This run uses the ASAP7 PDK with modified .lib files. The gates' delay, capacitance and power values were changed, so the results differ from those of the original ASAP7. The other PDK files (.lef, .gds, wire RC) are unchanged.

==> config.mk <==
export PLATFORM = asap7
export DESIGN_NAME = serpent_decrypt_ctrl
export DESIGN_NICKNAME = d
export VERILOG_FILES = /design/src/rtl/serpent_decrypt_ctrl.sv
export SDC_FILE = /design/constraint.sdc
export NUM_CORES = 1
export LEC_CHECK = 0
export BUFFER_PORTS_ARGS = -buffer_cell BUFx2_ASAP7_75t_R
export CAP_MARGIN = 20
export CORE_ASPECT_RATIO = 0.8
export CORE_MARGIN = 1
export CORE_UTILIZATION = 48
export CORNER = TC
export DETAILED_ROUTE_END_ITERATION = 10
export GPL_TIMING_DRIVEN = 0
export PLACE_DENSITY = 0.79
export SLEW_MARGIN = 15
export SYNTH_ARGS = -nofsm -noshare
export SYNTH_HDL_FRONTEND = slang
export SYNTH_SLANG_ARGS = --single-unit
export TC_NLDM_LIB_FILES = /design/modified/asap7sc7p5t_AO_RVT_TT_nldm_211120.lib /design/modified/asap7sc7p5t_INVBUF_RVT_TT_nldm_220122.lib /design/modified/asap7sc7p5t_OA_RVT_TT_nldm_211120.lib /design/modified/asap7sc7p5t_SIMPLE_RVT_TT_nldm_211120.lib /design/modified/asap7sc7p5t_SEQ_RVT_TT_nldm_220123.lib
==> constraint.sdc <==
# times in ps, capacitances in fF
create_clock -name i_clk -period 450 [get_ports i_clk]
set_input_delay 45 -clock i_clk [delete_from_list [all_inputs] [get_ports i_clk]]
set_output_delay 45 -clock i_clk [all_outputs]
set_load 0.5 [all_outputs]
==> src/rtl/serpent_decrypt_ctrl.sv <==
// Sequencer for one Serpent block decryption: subkey fetch, key mixing and one inverse round per cycle.
// Optional define SERPENT_CTRL_KEYCHK_EN adds o_err and aborts the block when i_key_valid drops mid-block.
module serpent_decrypt_ctrl #(
  parameter int ROUNDS     = 32,
  parameter int KEY_ADDR_W = 6
) (
  input  logic                  i_clk,
  input  logic                  i_rstn,
  input  logic                  i_key_valid,
  input  logic                  i_valid,
  output logic                  o_ready,
  input  logic [127:0]          i_data,
  output logic                  o_key_rd,
  output logic [KEY_ADDR_W-1:0] o_key_addr,
  input  logic [127:0]          i_key,
  output logic [127:0]          o_stage_data,
  output logic [KEY_ADDR_W-1:0] o_stage_round,
  input  logic [127:0]          i_stage_data,
  output logic                  o_valid,
  input  logic                  i_ready,
  output logic [127:0]          o_data,
  output logic                  o_busy
`ifdef SERPENT_CTRL_KEYCHK_EN
  ,
  output logic                  o_err
`endif
);

  // Handshakes: a transfer happens on the rising edge where valid and ready are both high;
  // o_valid/o_data hold steady until taken, o_ready is a combinational decode of IDLE.

  typedef enum logic [2:0] {
    S_IDLE  = 3'd0,
    S_FETCH = 3'd1,
    S_MIX   = 3'd2,
    S_ROUND = 3'd3,
    S_DONE  = 3'd4
  } state_t;

  localparam logic [KEY_ADDR_W-1:0] LAST_KEY  = KEY_ADDR_W'(ROUNDS);
  localparam logic [KEY_ADDR_W-1:0] FIRST_RND = KEY_ADDR_W'(ROUNDS - 1);
  localparam logic [KEY_ADDR_W-1:0] ONE       = KEY_ADDR_W'(1);

  state_t                  state_q, state_d;
  logic [127:0]            work_q;
  logic [127:0]            data_q;
  logic [KEY_ADDR_W-1:0]   rnd_q;
  logic [KEY_ADDR_W-1:0]   addr_q;
  logic                    key_rd;
  logic [KEY_ADDR_W-1:0]   key_addr;
  logic                    accept;
  logic                    abort;
  logic                    last_rnd;
  logic [127:0]            round_out;

  assign o_ready   = (state_q == S_IDLE) && i_key_valid;
  assign accept    = i_valid && o_ready;
  assign last_rnd  = (rnd_q == '0);
  assign round_out = i_stage_data ^ i_key;

`ifdef SERPENT_CTRL_KEYCHK_EN
  logic err_q;
  assign abort = ((state_q == S_FETCH) || (state_q == S_MIX) || (state_q == S_ROUND))
                 && !i_key_valid;
  assign o_err = err_q;

  always_ff @(posedge i_clk or negedge i_rstn) begin
    if (!i_rstn) err_q <= 1'b0;
    else         err_q <= abort;
  end
`else
  assign abort = 1'b0;
`endif

  // State register
  always_ff @(posedge i_clk or negedge i_rstn) begin
    if (!i_rstn) state_q <= S_IDLE;
    else         state_q <= state_d;
  end

  // Next-state logic
  always_comb begin
    state_d = state_q;
    case (state_q)
      S_IDLE:  if (accept) state_d = S_FETCH;
      S_FETCH: state_d = S_MIX;
      S_MIX:   state_d = S_ROUND;
      S_ROUND: if (last_rnd) state_d = S_DONE;
      S_DONE:  if (i_ready) state_d = S_IDLE;
      default: state_d = S_IDLE;
    endcase
    if (abort) state_d = S_IDLE;
  end

  // Output logic: each read is issued one cycle before its subkey is consumed.
  always_comb begin
    key_rd   = 1'b0;
    key_addr = addr_q;
    case (state_q)
      S_FETCH: begin
        key_rd   = 1'b1;
        key_addr = LAST_KEY;
      end
      S_MIX: begin
        key_rd   = 1'b1;
        key_addr = FIRST_RND;
      end
      S_ROUND: begin
        if (!last_rnd) begin
          key_rd   = 1'b1;
          key_addr = rnd_q - ONE;
        end
      end
      default: begin
        key_rd   = 1'b0;
        key_addr = addr_q;
      end
    endcase
  end

  assign o_key_rd      = key_rd;
  assign o_key_addr    = key_addr;
  assign o_stage_data  = work_q;
  assign o_stage_round = rnd_q;
  assign o_data        = data_q;
  assign o_valid       = (state_q == S_DONE);
  assign o_busy        = (state_q != S_IDLE);

  // Datapath: working block, round counter, held address and result register
  always_ff @(posedge i_clk or negedge i_rstn) begin
    if (!i_rstn) begin
      work_q <= '0;
      data_q <= '0;
      rnd_q  <= '0;
      addr_q <= '0;
    end else begin
      addr_q <= key_addr;
      case (state_q)
        S_IDLE: begin
          if (accept) work_q <= i_data;
        end
        S_MIX: begin
          work_q <= work_q ^ i_key;
          rnd_q  <= FIRST_RND;
        end
        S_ROUND: begin
          work_q <= round_out;
          if (!last_rnd) rnd_q  <= rnd_q - ONE;
          else           data_q <= round_out;
        end
        default: begin
          work_q <= work_q;
        end
      endcase
    end
  end

endmodule
==> asap7_excerpts/config.mk <==
# Some lines of asap7/config.mk
# A value set with ?= is a default, which the design's own settings replace.
export DONT_USE_CELLS          = *x1p*_ASAP7* *xp*_ASAP7*
export DONT_USE_CELLS          += SDF* ICG*
export PLACE_DENSITY ?= 0.60
export MIN_ROUTING_LAYER       ?= M2
export MIN_CLK_ROUTING_LAYER   ?= M4
export MAX_ROUTING_LAYER       ?= M7
==> asap7_excerpts/tech.lef <==
# Some lines of asap7/lef/asap7_tech_1x_201209.lef
LAYER M1
  TYPE ROUTING ;
  DIRECTION VERTICAL ;
  PITCH 0.036 ;
  WIDTH 0.018 ;
END M1
LAYER M2
  TYPE ROUTING ;
  DIRECTION HORIZONTAL ;
  WIDTH 0.018 ;
  PITCH 0.045 0.036 ;
END M2
LAYER M3
  TYPE ROUTING ;
  DIRECTION VERTICAL ;
  PITCH 0.036 ;
  WIDTH 0.018 ;
END M3
LAYER M4
  TYPE ROUTING ;
  DIRECTION HORIZONTAL ;
  PITCH 0.048 ;
  WIDTH 0.024 ;
END M4
LAYER M5
  TYPE ROUTING ;
  DIRECTION VERTICAL ;
  PITCH 0.048 ;
  WIDTH 0.024 ;
END M5
LAYER M6
  TYPE ROUTING ;
  DIRECTION HORIZONTAL ;
  PITCH 0.064 ;
  WIDTH 0.032 ;
END M6
LAYER M7
  TYPE ROUTING ;
  DIRECTION VERTICAL ;
  PITCH 0.064 ;
  WIDTH 0.032 ;
  TYPE ROUTING ;
  DIRECTION VERTICAL ;
END M7
# Some lines of asap7/lef/asap7sc7p5t_28_R_1x_220121a.lef
SITE asap7sc7p5t
  CLASS CORE ;
  SIZE 0.054 BY 0.270 ;
END asap7sc7p5t
==> asap7_excerpts/setRC.tcl <==
# Some lines of asap7/setRC.tcl
# kohm/um and fF/um, for estimates until the routed wires are extracted.
set_layer_rc -layer M2 -resistance 4.62311E-02 -capacitance 1.84542E-01
set_layer_rc -layer M3 -resistance 3.63251E-02 -capacitance 1.53955E-01
set_layer_rc -layer M4 -resistance 2.03083E-02 -capacitance 1.89434E-01
set_layer_rc -layer M5 -resistance 1.93005E-02 -capacitance 1.71593E-01
set_layer_rc -layer M6 -resistance 1.18619E-02 -capacitance 1.76146E-01
set_layer_rc -layer M7 -resistance 1.25311E-02 -capacitance 1.47030E-01
set_wire_rc -signal -resistance 3.23151E-02 -capacitance 1.73323E-01
set_wire_rc -clock -resistance 5.13971E-02 -capacitance 1.44549E-01
==> asap7_excerpts/modified/cells.lib <==
/* Modified .lib (not the original ASAP7 values) */
/* An excerpt, not the whole library; the values are the modified ones that the flow read. Cells:
   for some kinds of gate, the type with the most total area after synthesis. It also covers part of
   the worst setup path after synthesis. Some of that path's arcs have their delay table, with only
   the index points near the path's slews and loads. The other tables are samples, cut to their
   first index points. Units and nominal conditions, the same in each file, are given once. Other
   cells, attributes and tables are omitted. */
/* /design/modified/asap7sc7p5t_AO_RVT_TT_nldm_211120.lib (modified) */
library (asap7sc7p5t_AO_RVT_TT_nldm_211120) {
  delay_model : table_lookup;
  capacitive_load_unit (1,ff);
  leakage_power_unit : "1pW";
  time_unit : "1ps";
  voltage_unit : "1V";
  input_threshold_pct_fall : 50;
  input_threshold_pct_rise : 50;
  nom_voltage : 0.7;
  output_threshold_pct_fall : 50;
  output_threshold_pct_rise : 50;
  slew_lower_threshold_pct_fall : 10;
  slew_lower_threshold_pct_rise : 10;
  slew_upper_threshold_pct_fall : 90;
  slew_upper_threshold_pct_rise : 90;
  lu_table_template (delay_template_7x7_x1) {
    variable_1 : input_net_transition;
    variable_2 : total_output_net_capacitance;
  }
  cell (AO21x1_ASAP7_75t_R) {
    area : 0.08748;
    pin (Y) {
      direction : output;
      function : "(A1 * A2) + (B)";
      timing () {
        related_pin : "A1";
        timing_sense : positive_unate;
        timing_type : combinational;
        cell_fall (delay_template_7x7_x1) {
          index_1 ("40, 80");
          index_2 ("0.72, 1.44");
          values ( \
            "47.273, 52.2233", \
            "59.1321, 64.2921" \
          );
        }
      }
    }
    pin (A1) {
      direction : input;
      capacitance : 0.728393;
    }
    pin (A2) {
      direction : input;
      capacitance : 0.746726;
    }
    pin (B) {
      direction : input;
      capacitance : 0.747665;
    }
  }
  cell (AO32x1_ASAP7_75t_R) {
    area : 0.11664;
    leakage_power () {
      value : 165.338;
    }
    pin (Y) {
      direction : output;
      function : "(A1 * A2 * A3) + (B1 * B2)";
    }
    pin (A1) {
      direction : input;
      capacitance : 0.658143;
    }
    pin (A2) {
      direction : input;
      capacitance : 0.546102;
    }
    pin (A3) {
      direction : input;
      capacitance : 0.609578;
    }
    pin (B1) {
      direction : input;
      capacitance : 0.580397;
    }
    pin (B2) {
      direction : input;
      capacitance : 0.525484;
    }
  }
}
/* /design/modified/asap7sc7p5t_INVBUF_RVT_TT_nldm_220122.lib (modified) */
library (asap7sc7p5t_INVBUF_RVT_TT_nldm_211120) {
  lu_table_template (delay_template_7x7_x1) {
    variable_1 : input_net_transition;
    variable_2 : total_output_net_capacitance;
  }
  cell (BUFx2_ASAP7_75t_R) {
    area : 0.0729;
    leakage_power () {
      value : 203.275;
    }
    pin (Y) {
      direction : output;
      function : "A";
    }
    pin (A) {
      direction : input;
      capacitance : 0.512908;
    }
  }
  cell (BUFx3_ASAP7_75t_R) {
    area : 0.08748;
    pin (Y) {
      direction : output;
      function : "A";
      timing () {
        related_pin : "A";
        timing_sense : positive_unate;
        timing_type : combinational;
        cell_rise (delay_template_7x7_x1) {
          index_1 ("10, 20");
          index_2 ("1.44, 2.88, 5.76");
          values ( \
            "26.3463, 30.0348, 36.5316", \
            "31.4149, 35.0667, 41.5199" \
          );
        }
      }
    }
    pin (A) {
      direction : input;
      capacitance : 0.604406;
    }
  }
  cell (INVx1_ASAP7_75t_R) {
    area : 0.04374;
    leakage_power () {
      value : 43.485;
    }
    pin (Y) {
      direction : output;
      function : "!A";
      timing () {
        related_pin : "A";
        timing_sense : negative_unate;
        timing_type : combinational;
        cell_fall (delay_template_7x7_x1) {
          index_1 ("20, 40");
          index_2 ("2.88, 5.76, 11.52");
          values ( \
            "19.3218, 29.0818, 48.7189", \
            "25.8124, 36.8015, 56.3378" \
          );
        }
      }
    }
    pin (A) {
      direction : input;
      capacitance : 0.750113;
    }
  }
}
/* /design/modified/asap7sc7p5t_OA_RVT_TT_nldm_211120.lib (modified) */
library (asap7sc7p5t_OA_RVT_TT_nldm_211120) {
  lu_table_template (delay_template_7x7_x1) {
    variable_1 : input_net_transition;
    variable_2 : total_output_net_capacitance;
  }
  cell (OAI21x1_ASAP7_75t_R) {
    area : 0.11664;
    leakage_power () {
      value : 219.933;
    }
    pin (Y) {
      direction : output;
      function : "(!A1 * !A2) + (!B)";
      timing () {
        related_pin : "A1";
        timing_sense : negative_unate;
        timing_type : combinational;
        cell_rise (delay_template_7x7_x1) {
          index_1 ("5, 10, 20");
          index_2 ("0.72, 1.44");
          values ( \
            "12.7079, 16.2131", \
            "14.5738, 18.1142", \
            "18.4441, 22.1683" \
          );
        }
      }
    }
    pin (A1) {
      direction : input;
      capacitance : 1.37938;
    }
    pin (A2) {
      direction : input;
      capacitance : 1.1811;
    }
    pin (B) {
      direction : input;
      capacitance : 1.55086;
    }
  }
}
/* /design/modified/asap7sc7p5t_SIMPLE_RVT_TT_nldm_211120.lib (modified) */
library (asap7sc7p5t_SIMPLE_RVT_TT_nldm_211120) {
  lu_table_template (delay_template_7x7_x1) {
    variable_1 : input_net_transition;
    variable_2 : total_output_net_capacitance;
  }
  power_lut_template (power_template_7x7_x1) {
    variable_1 : input_transition_time;
    variable_2 : total_output_net_capacitance;
  }
  cell (AND2x2_ASAP7_75t_R) {
    area : 0.08748;
    leakage_power () {
      value : 131.812;
    }
    pin (Y) {
      direction : output;
      function : "(A * B)";
      timing () {
        related_pin : "A";
        timing_sense : positive_unate;
        timing_type : combinational;
        cell_rise (delay_template_7x7_x1) {
          index_1 ("5, 10, 20");
          index_2 ("1.44, 2.88, 5.76");
          values ( \
            "24.1346, 28.585, 36.3171", \
            "25.639, 30.076, 37.8379", \
            "28.5062, 32.9356, 40.6777" \
          );
        }
      }
    }
    pin (A) {
      direction : input;
      capacitance : 0.608991;
    }
    pin (B) {
      direction : input;
      capacitance : 0.663166;
    }
  }
  cell (NAND2x1_ASAP7_75t_R) {
    area : 0.08748;
    leakage_power () {
      value : 108.57;
    }
    pin (Y) {
      direction : output;
      function : "(!A) + (!B)";
      timing () {
        related_pin : "B";
        timing_sense : negative_unate;
        timing_type : combinational;
        cell_rise (delay_template_7x7_x1) {
          index_1 ("20, 40");
          index_2 ("0.72, 1.44");
          values ( \
            "16.5024, 20.8071", \
            "22.0421, 27.9153" \
          );
        }
      }
      internal_power () {
        related_pin : "B";
        rise_power (power_template_7x7_x1) {
          index_1 ("5, 10");
          index_2 ("0.72, 1.44");
          values ( \
            "0.168689, 0.175399", \
            "0.162052, 0.16731" \
          );
        }
      }
    }
    pin (A) {
      direction : input;
      capacitance : 1.0595;
    }
    pin (B) {
      direction : input;
      capacitance : 1.05965;
    }
  }
  cell (NOR2x1_ASAP7_75t_R) {
    area : 0.08748;
    leakage_power () {
      value : 63.1884;
    }
    pin (Y) {
      direction : output;
      function : "(!A * !B)";
      timing () {
        related_pin : "A";
        timing_sense : negative_unate;
        timing_type : combinational;
        cell_rise (delay_template_7x7_x1) {
          index_1 ("5, 10, 20");
          index_2 ("0.72, 1.44, 2.88");
          values ( \
            "15.6685, 20.4051, 29.7361", \
            "18.2069, 22.9809, 32.3605", \
            "22.2372, 27.5494, 36.9793" \
          );
        }
      }
    }
    pin (A) {
      direction : input;
      capacitance : 1.48201;
    }
    pin (B) {
      direction : input;
      capacitance : 1.50543;
    }
  }
  cell (OR3x1_ASAP7_75t_R) {
    area : 0.08748;
    leakage_power () {
      value : 82.9807;
    }
    pin (Y) {
      direction : output;
      function : "(A) + (B) + (C)";
      timing () {
        related_pin : "C";
        timing_sense : positive_unate;
        timing_type : combinational;
        cell_fall (delay_template_7x7_x1) {
          index_1 ("20, 40, 80");
          index_2 ("0.72, 1.44");
          values ( \
            "46.7438, 52.1315", \
            "52.2756, 57.7164", \
            "60.1965, 65.8684" \
          );
        }
      }
    }
    pin (A) {
      direction : input;
      capacitance : 0.822198;
    }
    pin (B) {
      direction : input;
      capacitance : 0.768756;
    }
    pin (C) {
      direction : input;
      capacitance : 0.769154;
    }
  }
  cell (TIEHIx1_ASAP7_75t_R) {
    area : 0.04374;
    leakage_power () {
      value : 1.23633;
    }
    pin (H) {
      direction : output;
      function : "1";
    }
  }
  cell (XOR2x2_ASAP7_75t_R) {
    area : 0.16038;
    leakage_power () {
      value : 205.794;
    }
    pin (Y) {
      direction : output;
      function : "(A * !B) + (!A * B)";
      timing () {
        related_pin : "A";
        timing_sense : positive_unate;
        timing_type : combinational;
        when : "!B";
        cell_rise (delay_template_7x7_x1) {
          index_1 ("5, 10, 20");
          index_2 ("1.44, 2.88");
          values ( \
            "27.1009, 31.697", \
            "28.5201, 33.1131", \
            "31.1516, 35.7232" \
          );
        }
      }
      internal_power () {
        related_pin : "B";
        when : "!A";
        rise_power (power_template_7x7_x1) {
          index_1 ("5, 10");
          index_2 ("1.44, 2.88, 5.76");
          values ( \
            "0.16637, 0.171573, 0.178224", \
            "0.164015, 0.169505, 0.176249" \
          );
        }
      }
    }
    pin (A) {
      direction : input;
      capacitance : 1.19709;
    }
    pin (B) {
      direction : input;
      capacitance : 1.26364;
    }
  }
}
/* /design/modified/asap7sc7p5t_SEQ_RVT_TT_nldm_220123.lib (modified) */
library (asap7sc7p5t_SEQ_RVT_TT_nldm_220123) {
  lu_table_template (delay_template_7x7) {
    variable_1 : input_net_transition;
    variable_2 : total_output_net_capacitance;
  }
  power_lut_template (passive_power_template_7x1) {
    variable_1 : input_transition_time;
  }
  cell (DFFASRHQNx1_ASAP7_75t_R) {
    area : 0.37908;
    leakage_power () {
      value : 230.844;
    }
    pin (QN) {
      direction : output;
      function : "IQN";
      timing () {
        related_pin : "CLK";
        timing_sense : non_unate;
        timing_type : rising_edge;
        cell_rise (delay_template_7x7) {
          index_1 ("5, 10");
          index_2 ("0.72, 1.44");
          values ( \
            "51.7989, 57.0373", \
            "53.5408, 58.7776" \
          );
        }
      }
    }
    pin (CLK) {
      direction : input;
      capacitance : 0.490673;
      internal_power () {
        when : "(!D * !RESETN * !SETN * !QN)";
        rise_power (passive_power_template_7x1) {
          index_1 ("5, 10, 20");
          values ( \
            "0.160208, 0.158465, 0.155537" \
          );
        }
      }
    }
    pin (D) {
      direction : input;
      capacitance : 0.59538;
    }
    pin (RESETN) {
      direction : input;
      capacitance : 0.784177;
    }
    pin (SETN) {
      direction : input;
      capacitance : 1.14422;
    }
    ff (IQN,IQNN) {
      clear : "!SETN";
      clocked_on : "CLK";
      next_state : "!D";
      preset : "!RESETN";
    }
  }
}
# results with the modified .lib
Use of the excerpt's cells after synthesis
Instances and area: DFFASRHQNx1 (number 271, area 102.731 µm²); NAND2x1 (number 261, area 22.832 µm²); XOR2x2 (number 129, area 20.689 µm²); OAI21x1 (number 132, area 15.396 µm²); AO32x1 (number 127, area 14.813 µm²); AO21x1 (number 134, area 11.722 µm²); INVx1 (number 266, area 11.635 µm²); OR3x1 (number 131, area 11.460 µm²); NOR2x1 (number 130, area 11.372 µm²); BUFx2 (number 96, area 6.998 µm²); BUFx3 (number 25, area 2.187 µm²); AND2x2 (number 7, area 0.612 µm²); TIEHIx1 (number 1, area 0.044 µm²); types not in the excerpt (16) (number 318, area 36.669 µm²); all cells (number 2028, area 269.161 µm²).

Slew, load and delay along the worst setup path after synthesis
Ideal clock, no wire load.

Path kind: register to output. Clock arrival at the launching flip-flop: 0.0 ps.

Arc by arc: DFFASRHQNx1 (arc CLK->QN, transitions rise->rise, slew at the input 0.0 ps, load capacitance 0.60 fF, arc delay 49.2 ps, arrival at the output 49.2 ps); BUFx3 (arc A->Y, transitions rise->rise, slew at the input 18.1 ps, load capacitance 5.03 fF, arc delay 39.0 ps, arrival at the output 88.2 ps); INVx1 (arc A->Y, transitions rise->fall, slew at the input 29.3 ps, load capacitance 4.30 fF, arc delay 27.4 ps, arrival at the output 115.6 ps); OR3x1 (arc C->Y, transitions fall->fall, slew at the input 35.5 ps, load capacitance 0.51 fF, arc delay 49.5 ps, arrival at the output 165.1 ps); BUFx2 (arc A->Y, transitions fall->fall, slew at the input 17.1 ps, load capacitance 2.05 fF, arc delay 37.0 ps, arrival at the output 202.1 ps); BUFx2 (arc A->Y, transitions fall->fall, slew at the input 18.1 ps, load capacitance 5.13 fF, arc delay 46.5 ps, arrival at the output 248.6 ps); BUFx2 (arc A->Y, transitions fall->fall, slew at the input 33.4 ps, load capacitance 10.88 fF, arc delay 69.5 ps, arrival at the output 318.1 ps); AO21x1 (arc A1->Y, transitions fall->fall, slew at the input 62.5 ps, load capacitance 1.06 fF, arc delay 56.3 ps, arrival at the output 374.5 ps); NAND2x1 (arc B->Y, transitions fall->rise, slew at the input 21.2 ps, load capacitance 1.10 fF, arc delay 19.1 ps, arrival at the output 393.6 ps).

Arrival: 393.6 ps. Data required time: 405.0 ps. Slack: 11.4 ps.

# results with the modified .lib
==> impl_metrics.env <==
export IMPL_outcome="finished with violations"
export IMPL_violations="negative setup slack"
export IMPL_dieHeight_um=23.2
export IMPL_clock_root_buffer="BUFx8"
export IMPL_cts_htree_levels=1
export IMPL_setup_worst_path_end_class="output pin"
export IMPL_drt_pre_antenna_iters=4
export IMPL_syn_to_final_growth_pct=55.8
export IMPL_dp_cells=3158
export IMPL_post_synthesis_cell_count=2028
export IMPL_timing_max_slew_rel_slack_pct=31.4
export IMPL_coreArea_um2=556
export IMPL_crit_end="o_key_addr[3]"
export IMPL_cp_common_cell="BUFx3"
export IMPL_count_of_standard_cell_rows=78
export IMPL_path_delay_family="simple AND/OR/NAND/NOR gates"
export IMPL_clk_pin_slew_worst_paths_ps=26
export IMPL_crit_arrival_ps=502
export IMPL_yosys_register_bits=271
export IMPL_track_usage_pct=18.1
export IMPL_drt_total_wl_um=10900
export IMPL_floorplan_die_area_um2=660
export IMPL_gr_total_overflow=0
export IMPL_synth_largest_type_area_fraction_pct=38.2
export IMPL_final_report_max_slew_violation_count=0
export IMPL_place_congestion=0.620
export IMPL_fmax_ghz=1.83
export IMPL_ff_latch_area_um2=103
export IMPL_main_synth_ff_type="DFFASRHQNx1"
export IMPL_clock_skew_ps=10.5
export IMPL_postSynth_asyncResetShare_pct=100
export IMPL_hold_path_startpoint="i_stage_data[82]"
export IMPL_layout_drive_gt1_share_pct=53.7
export IMPL_reg2regPathDepth=11
export IMPL_path_class="flop to output pin"
export IMPL_die_w_um=28.5
export IMPL_final_nets=4107
export IMPL_post_route_util_pct=75.4
export IMPL_synthesis_yosys_warnings=1
export IMPL_detail_route_antenna_nets=0
export IMPL_syn_avg_cell_area_um2=0.133
export IMPL_critical_path_buf_inv_count=3
export IMPL_floorplan_initialDensity_pct=48.4
export IMPL_fin_crit_ps=547
export IMPL_initialDrtViolationCount=886
export IMPL_worst_path_max_fanout=6
export IMPL_avgRoutedWirePerCell_um=2.78
export IMPL_clock_tree_from_tritoncts="done"
export IMPL_power_per_cell_area_nw_per_um2=8600
export IMPL_count_of_final_hold_check_violations=0
export IMPL_cpMaxStageDelayCell="OR5x1"
export IMPL_clock_latency_ps=142
export IMPL_fin_hold_ws_ps=4.00
export IMPL_max_cap_violations=0
export IMPL_seq_area_frac_synth_pct=38.2
export IMPL_critPathLaunchType="flop"
export IMPL_worst_ep_required_time_ps=405
export IMPL_hp_class="input port to flop"
export IMPL_synth_cell_types=29
export IMPL_grt_pass1_vias=27122
export IMPL_grt_max_degree=58
export IMPL_route_detailed_drc=0
export IMPL_worstMarginPinSlew_ps=220
export IMPL_routed_via_density=7.54
export IMPL_i_o_pins=661
export IMPL_mappedNetlistArea_um2=269
export IMPL_yosys_top_cells_area="DFFASRHQNx1 38%, NAND2x1 8.5%, XOR2x2 7.7%"
export IMPL_worst_path_stages=7
export IMPL_cts_buffers_inserted=17
export IMPL_clk_path_buf_depth=3
export IMPL_worstSetupStartpoint="o_stage_round[0]$_DFFE_PN0P_"
export IMPL_detailroute_via_count=29573
export IMPL_yosysTopAreaCell="DFFASRHQNx1"
export IMPL_final_critical_path_setup_slack_ps=-97.0
export IMPL_min_period_over_period_pct=122
export IMPL_cts_sink_count=271
export IMPL_reg2reg_from="o_stage_round[0]$_DFFE_PN0P_"
export IMPL_worstReg2RegEnd="o_data[59]$_DFFE_PN0P_"
export IMPL_critical_path_cell_chain="INVx4, OR5x1, BUFx3, OAI21x1, OA21x2, NOR2x1, BUFx3"
export IMPL_port_buffers=659
export IMPL_final_standard_cell_count_with_taps_included_and_fillers_excluded=3922
export IMPL_min_delay_path_depth=4
export IMPL_wire_length_of_the_first_global_routing_pass_um=15100
export IMPL_multi_input_area_um2=141
export IMPL_power_leakage_nw=533
export IMPL_rsz_0062_raised_after_global_routing="yes"
export IMPL_critPathMaxStageDelay_ps=81
export IMPL_fillCellCount=2133
export IMPL_placed_wire_length_estimate_after_detailed_placement_um=7000
export IMPL_totalPowerFinal_mw=3.60
export IMPL_irDropWorstVdd_uv=4010
export IMPL_final_report_setup_violation_count=214
export IMPL_antennaDiodeCount=0
export IMPL_reg2reg_setup_slack_ps=-93
[cells in the mapped netlist (all sizes together) (2+ instances only)]
| library cell | instances |
|---|---|
| AOI21 | 3 |
| XNOR2 | 3 |
| INV | 268 |
| OA211 | 128 |
| NOR2 | 130 |
| DFFASRHQN | 271 |
| AO21 | 134 |
| OAI21 | 132 |
| OA21 | 135 |
| OR4 | 3 |
| OR3 | 131 |
| NAND2 | 261 |
| BUF | 150 |
| AND3 | 6 |
| AND2 | 7 |
| XOR2 | 129 |
| AO221 | 2 |
| AO32 | 127 |
| OR2 | 4 |
[metrics by stage]
| step | setup TNS [ps] | setup slack [ps] | instance area (um^2) |
|---|---|---|---|
| 2_1_floorplan | 0 | 11.4 | 281 |
| 3_3_place_gp | -121849 | -433 | 335 |
| 3_5_place_dp | -10965 | -107 | 337 |
| 4_1_cts | -10603 | -107 | 406 |
| 5_1_grt | -13326 | -108 | 419 |
| 6_report | -11215 | -97.0 | 419 |
[tightest hold or removal path, stage by stage]
cell and delay, ps:
BUFx2 23, BUFx2 34, XOR2x2 34, OA21x2 28
[layer usage]
| layer | vias up | routed length (um) | GRT usage (%) |
|---|---|---|---|
| M1 | 9977 | - | - |
| M2 | 15313 | 3030 | 38.3 |
| M3 | 3681 | 5290 | 37.6 |
| M4 | 600 | 1980 | 7.47 |
| M5 | 2 | 585 | 5.39 |
| M6 | 0 | 0 | 0 |
| M7 | - | 0 | 0 |
[sequential cells by signal, indices dropped and copies added, names as in the netlist]
signal	flops
o_data	128
addr_q	6
state_q	3
o_stage_data	128
o_stage_round	6
[worst min path at each step]
stage / to / slack (ps)
final: o_data[82]$_DFFE_PN0P_ / 4
after global routing: o_data[124]$_DFFE_PN0P_ / 0.2
after CTS: o_data[74]$_DFFE_PN0P_ / 0.1
after detailed placement: o_stage_data[87]$_DFFE_PN0P_ / 68
after global placement: o_stage_round[3]$_DFFE_PN0P_ / 76
after floorplan: addr_q[0]$_DFF_PN0_ / 24
[power by group]
group	internal (mW)	switching (mW)	leakage (nW)
clock	0.277	0.282	14.6
sequential	0.711	0.282	35.7
combinational	1.04	1.01	482
total	2.03	1.57	533
[cells in the final DEF, fill, tap and decap left out, drive strengths merged, types with 2 or more instances in the layout]
master and count:
DFFASRHQN 271, AND3 6, XNOR2 3, OR4 3, NAND2 261, OR2 4
AO21 134, INV 273, XOR2 129, AO221 2, AOI21 3, TIEHI 271
NOR2 130, AO32 127, OA211 128, OR3 131, BUF 1573, AND2 7
OAI21 132, OA21 135
[timing repair]
item                       4_1_cts  5_1_grt
resized for setup              262      165
hold buffers                   620       11
cloned                          26       27
setup buffers                   33       31
setup endpoints to repair      265      246
hold endpoints to repair       350       11
pin swaps                        7       65
[area by class of cell]
class / instances / share of cell area [%]
Tie cell: 271 / 2.83
Tap cell: 196 / 1.36
Inverter: 268 / 2.82
Clock inverter: 5 / 0.0904
Buffer: 141 / 5.57
Timing Repair Buffer: 1410 / 27.7
Clock buffer: 22 / 1.47
Multi-Input combinational cell: 1338 / 33.6
Sequential cell: 271 / 24.5
[cells by family after synthesis]
family	synth area share [%]
AOI/OAI and AO/OA	26.5
xor gates and xnor gates	7.87
buffers and inverters	9.70
DFF	38.2
other	0.0163
and+or+nand+nor	17.7
Note: power is estimated with default switching activity, not from simulation.
